$ cat src/rtl/reg_writeback_demux_pkg.sv
// reg_writeback_demux_pkg: shared state enum, select encodings and default bus width
package reg_writeback_demux_pkg;
  localparam int WB_WIDTH = 3;
  typedef enum logic {IDLE, COMMIT} state_e;
  typedef enum logic [1:0] {SEL_R0 = 2'b00, SEL_R1 = 2'b01, SEL_R2 = 2'b10, SEL_R3 = 2'b11} sel_e;
endpackage

$ cat src/rtl/reg_writeback_demux_dec2to4.sv
// dec2to4: 2-to-4 one-hot load-enable decoder with enable and all-ones broadcast
module dec2to4 (
  input  logic       en_i,
  input  logic       all_i,
  input  logic [1:0] sel_i,
  output logic [3:0] ld_o
);
  // one-hot on sel, all ones when broadcasting, nothing when disabled
  always_comb ld_o = !en_i ? 4'b0000 : all_i ? 4'b1111 : 4'b0001 << sel_i;
endmodule

$ cat src/rtl/reg_writeback_demux.sv
// reg_writeback_demux: commits one staged bus write into r0..r3; WB_BROADCAST_EN makes sel=11 write all four
module reg_writeback_demux
  import reg_writeback_demux_pkg::*;
#(
  parameter int WIDTH = WB_WIDTH
) (
  input  logic             clk_i,
  input  logic             rst_ni,
  input  logic             wr_valid_i,
  input  logic [1:0]       wr_sel_i,
  input  logic [WIDTH-1:0] wr_data_i,
  output logic             wr_ready_o,
  output logic             wr_done_o,
  input  logic             err_clr_i,
  output logic             err_o,
  output logic [WIDTH-1:0] r0_o,
  output logic [WIDTH-1:0] r1_o,
  output logic [WIDTH-1:0] r2_o,
  output logic [WIDTH-1:0] r3_o
);
  state_e           state_q;
  logic [1:0]       sel_q;
  logic [WIDTH-1:0] data_q;
  logic             done_q;
  logic             err_q;
  logic [WIDTH-1:0] r_q [4];
  logic [3:0]       ld;
  logic             commit, to_r3, bcast, illegal;
  assign commit = state_q == COMMIT;
  assign to_r3  = sel_q == SEL_R3;
`ifdef WB_BROADCAST_EN
  assign bcast   = commit && to_r3;
  assign illegal = 1'b0;
`else
  assign bcast   = 1'b0;
  assign illegal = commit && to_r3;
`endif
  dec2to4 u_dec (
    .en_i  (commit && !illegal),
    .all_i (bcast),
    .sel_i (sel_q),
    .ld_o  (ld)
  );
  // handshake sequencer: capture in IDLE, commit and pulse done on the following edge
  always_ff @(posedge clk_i or negedge rst_ni) begin
    if (!rst_ni) begin
      state_q <= IDLE;
      sel_q   <= '0;
      data_q  <= '0;
      done_q  <= 1'b0;
    end else begin
      done_q <= commit;
      if (commit) begin
        state_q <= IDLE;
      end else if (wr_valid_i) begin
        state_q <= COMMIT;
        sel_q   <= wr_sel_i;
        data_q  <= wr_data_i;
      end
    end
  end
  // register file: only decoded targets load, and only on the commit edge
  always_ff @(posedge clk_i or negedge rst_ni) begin
    if (!rst_ni) begin
      for (int i = 0; i < 4; i++) r_q[i] <= '0;
    end else begin
      for (int i = 0; i < 4; i++) if (ld[i]) r_q[i] <= data_q;
    end
  end
  // sticky error: an illegal commit beats a simultaneous clear
  always_ff @(posedge clk_i or negedge rst_ni) begin
    if (!rst_ni) err_q <= 1'b0;
    else         err_q <= illegal ? 1'b1 : err_clr_i ? 1'b0 : err_q;
  end
  assign wr_ready_o = state_q == IDLE;
  assign wr_done_o  = done_q;
  assign err_o      = err_q;
  assign r0_o       = r_q[0];
  assign r1_o       = r_q[1];
  assign r2_o       = r_q[2];
  assign r3_o       = r_q[3];
endmodule

$ cat config.mk
export PLATFORM = asap7
export DESIGN_NAME = reg_writeback_demux
export DESIGN_NICKNAME = d
export VERILOG_FILES = /design/src/rtl/reg_writeback_demux_pkg.sv /design/src/rtl/reg_writeback_demux_dec2to4.sv /design/src/rtl/reg_writeback_demux.sv
export SDC_FILE = /design/constraint.sdc
export NUM_CORES = 1
export LEC_CHECK = 0
export BUFFER_PORTS_ARGS = -buffer_cell BUFx2_ASAP7_75t_R
export CORE_MARGIN = 1
export CORE_UTILIZATION = 57
export CORNER = TC
export DETAILED_ROUTE_END_ITERATION = 12
export HOLD_SLACK_MARGIN = 3.0
export PLACE_DENSITY = 0.89
export SLEW_MARGIN = 20
export SYNTH_ARGS = -nofsm -noshare
export SYNTH_HDL_FRONTEND = slang
export SYNTH_HIERARCHICAL = 1
export SYNTH_MINIMUM_KEEP_SIZE = 0
export SYNTH_SLANG_ARGS = --single-unit
$ cat constraint.sdc
# times in ps, capacitances in fF
create_clock -name clk_i -period 540 [get_ports clk_i]
set_clock_uncertainty 5 [all_clocks]
set_input_delay 81 -clock clk_i [delete_from_list [all_inputs] [get_ports clk_i]]
set_output_delay 81 -clock clk_i [all_outputs]
set_load 5 [all_outputs]
==> metrics.yaml, run 1 <==
final_max_slew_viol_count: 0
grt_first_pass_wirelength_um: 349
worst_pin_slew_ps: 97.5
max_cap_violations: 0
syn2layout_area_growth_pct: 24.6
start_util_pct: 61.4
placed_area_um2: 16.8
ys_seq_area_share_pct: 55.4
fin_area_um2: 17.1
critPathArrivalTime_ps: 196
io_pins: 24
grt_overflow: 0
p_leak_nw: 10.3
coreArea_um2: 22.3
die_x_um: 6.90
drt-total-wl_um: 200
synth_commonest_cells: "20 x DFFASRHQNx1, 17 x INVx1, 13 x OA21x2"
drc: 0
crit_type: "reg -> out"
cts-htree-levels: 1
dr.max_layer_used: "M5"
root_buffer: "BUFx2"
path_clk_slew_ps: 30
cts_setup_buffers: 0
grt_pass1_vias: 850
wl_m2_um: 68
syn_area_per_cell_um2: 0.149
relSlewSlack_pct: 69.5
synth_ff_type: "DFFASRHQNx1"
crit_family: "flip-flops"
die_y_um: 6.90
ant_nets: 0
synthesis.area_um2: 13.7
synth_area_leaders: "DFFASRHQNx1 55%, OA21x2 9.7%, NAND2x1 7.7%"
regToRegSetupSlack_ps: 299
dieArea_um2: 47.6
dp_hpwl_um: 171
netlist.area_leader.share_pct: 55.4
slowest_stage: "DFFASRHQNx1"
syn_inst: 92
hold_path_class: "in -> async"
ys_types: 17
cts_tree: "done"
rr_worst_depth: 5
cp_num_buf_inv: 1
placed_cells: 166
wl_m4_um: 17
hold_buffers: 0
vias: 868
drt-vias-per-instance: 5.14
status: "finished, final reports clean"
setup_viol: 0
clock_path_buffers: 2
gr-usage-all-layers_pct: 5.62
slowest_delay_ps: 102
synth-async-reset-ratio_pct: 100
critPathLaunchType: "register"
io_buffers: 23
ys_warn_count: 33
peakVddDrop_v: 0.00281
power_density_nw_per_um2: 7530
cts_resized: 0
timing.final.crit_share_pct: 52.2
min_period_ps: 282
fmax_ghz: 3.55
stdcell_count: 169
cts_buffers: 3
drive_gt1_share_pct: 38.5
endpoint_kind: "primary output"
antennaDiodeCount: 0
clock_latency_ps: 45
drt-pass1-iter-count: 3
worstPathRequired_ps: 454
synth_top_cell_by_area: "DFFASRHQNx1"
crit_path_cell_trace: "BUFx2"
grt_max_degree: 21
worstReg2RegEnd: "r3_o[2]"
crit_fanout: 8
finalHoldViolations: 0
wl_per_cell_um: 1.18
cts_sinks: 20
fin_nets: 146
initialDrtViolationCount: 1
gp_congestion: 0.497
synth_seq_cells: 20
wl_m3_um: 102
post-synth-top-count-cell: "DFFASRHQNx1"
rsz0062_at_grt: "false"
row_count: 17
setup_tns_ps: 0
timing.rr.start: "commit"
routing by layer:
layer,vias up,global-route usage [%]
M4,16,2.57
M2,454,10.8
M3,57,11.2
M1,341,-
M5,0,3.06
M6,0,0
M7,-,0
worst reg2reg max path, stage by stage, from the launching register on:
cell and delay [ps]:
DFFASRHQNx1 102, INVx3 18, OA21x2 28, AND2x2 34, NAND2x1 15, OA21x2 24
metrics by stage:
step	setup slack, ps	utilization, %	hold WS (ps)	total power, mW
finish	258	76.5	35.4	0.128
global route	250	76.5	34.7	0.133
CTS	257	76.5	35.7	0.129
detailed placement	306	75.5	63.9	0.112
global placement	312	75.5	64.3	0.111
floorplan	307	-	54.8	0.0994
registers in the layout (all words and copies together), names as in the netlist:
name / count
r2_o: 3
commit: 1
r3_o: 3
data_q: 3
r0_o: 3
sel_q: 2
wr_done_o: 1
r1_o: 3
err_o: 1
power by group:
| group | switching [mW] | internal (mW) |
|---|---|---|
| combinational | 0.0319 | 0.0214 |
| sequential | 0.00562 | 0.0517 |
| clock | 0.0120 | 0.00582 |
| total | 0.0495 | 0.0789 |
cell type report:
class                   count  area [um2]
flip-flops and latches     20        7.58
clock buffers               3       0.219
multi-input cells          45        4.61
repair buffers             23        1.68
inverters                  20       0.933
tie cells                  24        1.05
well taps                  34       0.991
fillers                   118        5.25
logic make-up (layout without fill, tap and decap cells):
| logic type | count (synthesis) | count (layout) | synth area share [%] |
|---|---|---|---|
| and+or+nand+nor | 17 | 17 | 12.6 |
| AOI/OAI and AO/OA | 28 | 28 | 21.1 |
| other | 2 | 24 | 0.639 |
| DFF | 20 | 20 | 55.4 |
| buffers and inverters | 25 | 46 | 10.3 |
cells in the final DEF, fill, tap and decap left out:
cell	netlist	layout
BUFx2	3	26
DFFASRHQNx1	20	20
TIEHIx1	1	20
INVx1	17	17
OA21x2	13	13
NAND2x1	12	12
AOI21x1	5	5
AO21x2	5	5
AND2x4	4	4
AO21x1	4	4
TIELOx1	1	4
INVx2	2	2
INVx3	1	1
AO32x1	1	1
AND2x2	1	1
worst max path at each step:
stage                      start          to  slack [ps]  cells past startpoint
after floorplan           commit     r3_o[0]         307                      6
after global placement    commit     r3_o[0]         312                      5
after detailed placement  commit     r3_o[2]         306                      5
after CTS                 commit  wr_ready_o         257                      1
after global routing      commit  wr_ready_o         250                      1
final                     commit  wr_ready_o         258                      1
(Power assumes the default switching activity.)
==> inputs of run 2 (changes only) <==
Settings changed: CORE_UTILIZATION 57 to 48, PLACE_DENSITY 0.89 to 0.81.
Clock period 540 ps to 230 ps, I/O delays scaled along.
==> metrics.yaml, run 2 (same netlist as run 1, synthesis figures left out) <==
wl_per_cell_um: 1.15
fin_nets: 156
grt_max_degree: 21
gp_congestion: 0.467
crit_path_cell_trace: "INVx1 > INVx2 > AO21x1 > AND2x4 > NAND2x1 > OA21x2"
row_count: 19
relSlewSlack_pct: 73.8
slowest_stage: "DFFASRHQNx1"
coreArea_um2: 27.1
drt-pass1-iter-count: 3
drive_gt1_share_pct: 43.2
status: "finished, final reports clean"
root_buffer: "BUFx2"
stdcell_count: 184
peakVddDrop_v: 0.00740
slowest_delay_ps: 76
rsz0062_at_grt: "false"
clock_path_buffers: 2
cts-htree-levels: 1
final_max_slew_viol_count: 0
fmax_ghz: 4.55
setup_tns_ps: 0
layout_commonest_cell: "BUFx2"
vias: 885
power_density_nw_per_um2: 17700
grt_overflow: 0
dieArea_um2: 53.9
placed_cells: 171
worst_pin_slew_ps: 83.9
clock_latency_ps: 46
syn2layout_area_growth_pct: 32.7
setup_viol: 0
grt_pass1_vias: 872
cts_resized: 0
critPathArrivalTime_ps: 246
ant_nets: 0
drt-vias-per-instance: 4.81
utilization_pct: 66.9
worstPathRequired_ps: 256
drc: 0
drt-total-wl_um: 211
start_util_pct: 50.4
p_leak_nw: 11.4
finalHoldViolations: 0
crit_type: "reg -> reg"
min_period_ps: 220
cts_buffers: 3
die_y_um: 7.34
io_buffers: 23
hold-worst-slack_ps: 12.9
io_pins: 24
cts_tree: "done"
hold_path_class: "in -> reg"
timing.final.crit_share_pct: 95.5
grt_first_pass_wirelength_um: 371
cts_sinks: 20
antennaDiodeCount: 0
dp_hpwl_um: 168
max_cap_violations: 0
endpoint_kind: "register"
gr-usage-all-layers_pct: 5.57
crit_fanout: 6
initialDrtViolationCount: 4
path_clk_slew_ps: 34
layout_common_cells: "34 x BUFx2, 20 x DFFASRHQNx1, 20 x TIEHIx1, 17 x INVx1, 13 x OA21x2"
critPathLaunchType: "register"
die_x_um: 7.34
run 2: metal layers:
layer	vias up	routed length [um]	share of wire (%)	track usage (%)
M6	0	0	0	0
M1	362	-	-	-
M7	-	0	0	0
M2	468	75	36	10.4
M3	39	103	49	11.4
M4	16	17	8.1	2.50
M5	0	14	6.6	3.21
run 2: final cells by class:
type                       count  area [um2]
fill                         158        8.98
sequential                    20        7.58
multi-input combinational     45        4.67
timing repair buffer          33        2.43
tap                           38        1.11
tie                           24        1.05
inverter                      20       0.933
clock buffer                   4       0.394
run 2: timing repair:
action,CTS,global route
hold buffers,7,1
setup endpoints to repair,0,1
endpoints found under the hold margin,26,2
setup buffers,0,1
run 2: path summary, 6_finish.rpt:
kind / to / depth (start not counted) / from / slack (ps)
setup / recovery: r2_o[2] / 6 / sel_q[0] / 10
hold / removal: commit / 2 / wr_valid_i / 13
setup reg to reg: r2_o[2] / 6 / sel_q[0] / 10
hold reg to reg: err_o / 2 / err_o / 62
max in group asynchronous: wr_done_o / 3 / rst_ni / 178
min in group asynchronous: r1_o[0] / 3 / rst_ni / 17
run 2: stage by stage:
step           setup WS, ps  instance area [um2]  power, mW
2_1_floorplan          2.56                 14.7      0.234
3_3_place_gp           21.9                 17.1      0.263
3_5_place_dp           15.9                 17.1      0.264
4_1_cts                1.83                 18.0      0.323
5_1_grt                2.58                 18.2      0.333
6_report               10.3                 18.2      0.322
run 2: critical path, delay by kind of cell, from the launching register on:
kind            cells  cell delay (ps)
compound gates      2               48
buf+inv             2               40
flops               1               76
simple gates        2               35
run 2: report_power, final:
part | total [mW] | internal, mW | leakage [nW] | switching [mW]
registers | 0.133 | 0.121 | 3.57 | 0.0123
clock network | 0.0597 | 0.0280 | 0.443 | 0.0316
logic | 0.129 | 0.0532 | 7.41 | 0.0759
total | 0.322 | 0.202 | 11.4 | 0.120
==> inputs of run 3 (changes only) <==
Settings changed: MAX_ROUTING_LAYER set to M5.
==> metrics.yaml, run 3 (same netlist as run 1, synthesis figures left out) <==
total_power_uw: 322
row_count: 19
setup_tns_ps: 0
p_leak_nw: 11.4
timing.final.crit_share_pct: 95.4
min_period_ps: 219
rr_worst_depth: 6
drt-vias-per-instance: 4.85
slowest_delay_ps: 75
cp_num_buf_inv: 2
wl_m3_um: 106
fmax_ghz: 4.56
die_x_um: 7.34
syn2layout_area_growth_pct: 32.7
critPathArrivalTime_ps: 246
die_y_um: 7.34
critPathLaunchType: "register"
regToRegSetupSlack_ps: 11
wl_m2_um: 72
layout_commonest_cell: "BUFx2"
clock_latency_ps: 47
path_clk_slew_ps: 33
gr-usage-all-layers_pct: 7.24
clock_path_buffers: 2
grt_max_degree: 21
crit_path_cell_trace: "INVx1 > INVx2 > AO21x1 > AND2x4 > NAND2x1 > OA21x2"
drc: 0
peakVddDrop_v: 0.00713
wl_per_cell_um: 1.16
hold_path_class: "in -> reg"
finalHoldViolations: 0
grt_first_pass_wirelength_um: 364
drive_gt1_share_pct: 43.2
timing.rr.start: "sel_q[0]"
start_util_pct: 50.4
vias: 892
io_pins: 24
crit_start: "sel_q[0]"
worstPathRequired_ps: 257
antennaDiodeCount: 0
cp-endpoint: "r2_o[2]"
grt_overflow: 0
fin_nets: 156
worstReg2RegEnd: "r2_o[2]"
crit_cells: 6
status: "finished, final reports clean"
cts_tree: "done"
crit_family: "flip-flops"
rsz0062_at_grt: "false"
drt-total-wl_um: 213
final_max_slew_viol_count: 0
root_buffer: "BUFx2"
dp_hpwl_um: 169
cts_buffers: 3
fillCellCount: 166
worst_pin_slew_ps: 86.3
initialDrtViolationCount: 5
dieArea_um2: 53.9
slowest_stage: "DFFASRHQNx1"
max_cap_violations: 0
ant_nets: 0
layout_common_cells: "34 x BUFx2, 20 x DFFASRHQNx1, 20 x TIEHIx1, 17 x INVx1, 13 x OA21x2"
gp_congestion: 0.507
grt_pass1_vias: 902
wl_m4_um: 19
coreArea_um2: 27.1
io_buffers: 23
drt-pass1-iter-count: 2
cts_sinks: 20
relSlewSlack_pct: 73.0
setup_viol: 0
cts-htree-levels: 1
crit_type: "reg -> reg"
crit_fanout: 6
endpoint_kind: "register"
power_density_nw_per_um2: 17700
run 3: cell counts in the layout (fill, tap and decap cells not counted):
No cell type changed its count.
run 3: repair_timing:
action                                  4_1_cts  5_1_grt
setup buffers                                 0        1
hold buffers                                  7        1
endpoints found under the hold margin        26        2
endpoints found under the setup margin        0        1
resized for setup                             0        0
run 3: stage by stage:
step	area, um2	utilization (%)	setup WS (ps)	hold WS [ps]	cells
after floorplan	14.7	-	2.56	8.34	114
after global placement	17.1	63.0	21.9	44.0	171
after detailed placement	17.1	63.0	16.2	44.5	171
after CTS	18.0	66.3	1.92	3.61	182
after global routing	18.2	66.9	3.90	12.7	184
final	18.2	66.9	10.7	13.1	184
run 3: layout make-up:
type / count / area, um2 / area share (%)
sequential: 20 / 7.58 / 41.7
tie: 24 / 1.05 / 5.78
clock buffer: 4 / 0.394 / 2.17
timing repair buffer: 33 / 2.43 / 13.4
inverter: 20 / 0.933 / 5.14
tap: 38 / 1.11 / 6.10
multi-input combinational: 45 / 4.67 / 25.7
run 3: how the worst min path moves through the flow:
stage | end | cells after the start | startpoint | slack, ps
6_report | commit | 2 | wr_valid_i | 13
5_1_grt | commit | 2 | wr_valid_i | 13
4_1_cts | r2_o[1] | 2 | rst_ni | 4
3_5_place_dp | r2_o[1] | 1 | rst_ni | 45
3_3_place_gp | r2_o[0] | 1 | rst_ni | 44
2_1_floorplan | commit | 0 | rst_ni | 8
run 3: routing by layer:
metal  part of all wire, %  global-route usage [%]  vias to the layer above
M5                     7.0                    3.29                        0
M1                       -                       -                      362
M3                      50                    11.3                       40
M7                       0                       -                        -
M6                       0                       -                        0
M2                      34                    10.6                      476
M4                     8.9                    2.17                       14
run 3: power by group:
group / internal [mW] / switching [mW] / total [mW] / leakage [nW]
Clock: 0.0280 / 0.0315 / 0.0595 / 0.443
Combinational: 0.0532 / 0.0760 / 0.129 / 7.41
Sequential: 0.121 / 0.0121 / 0.133 / 3.57
Total: 0.202 / 0.120 / 0.322 / 11.4
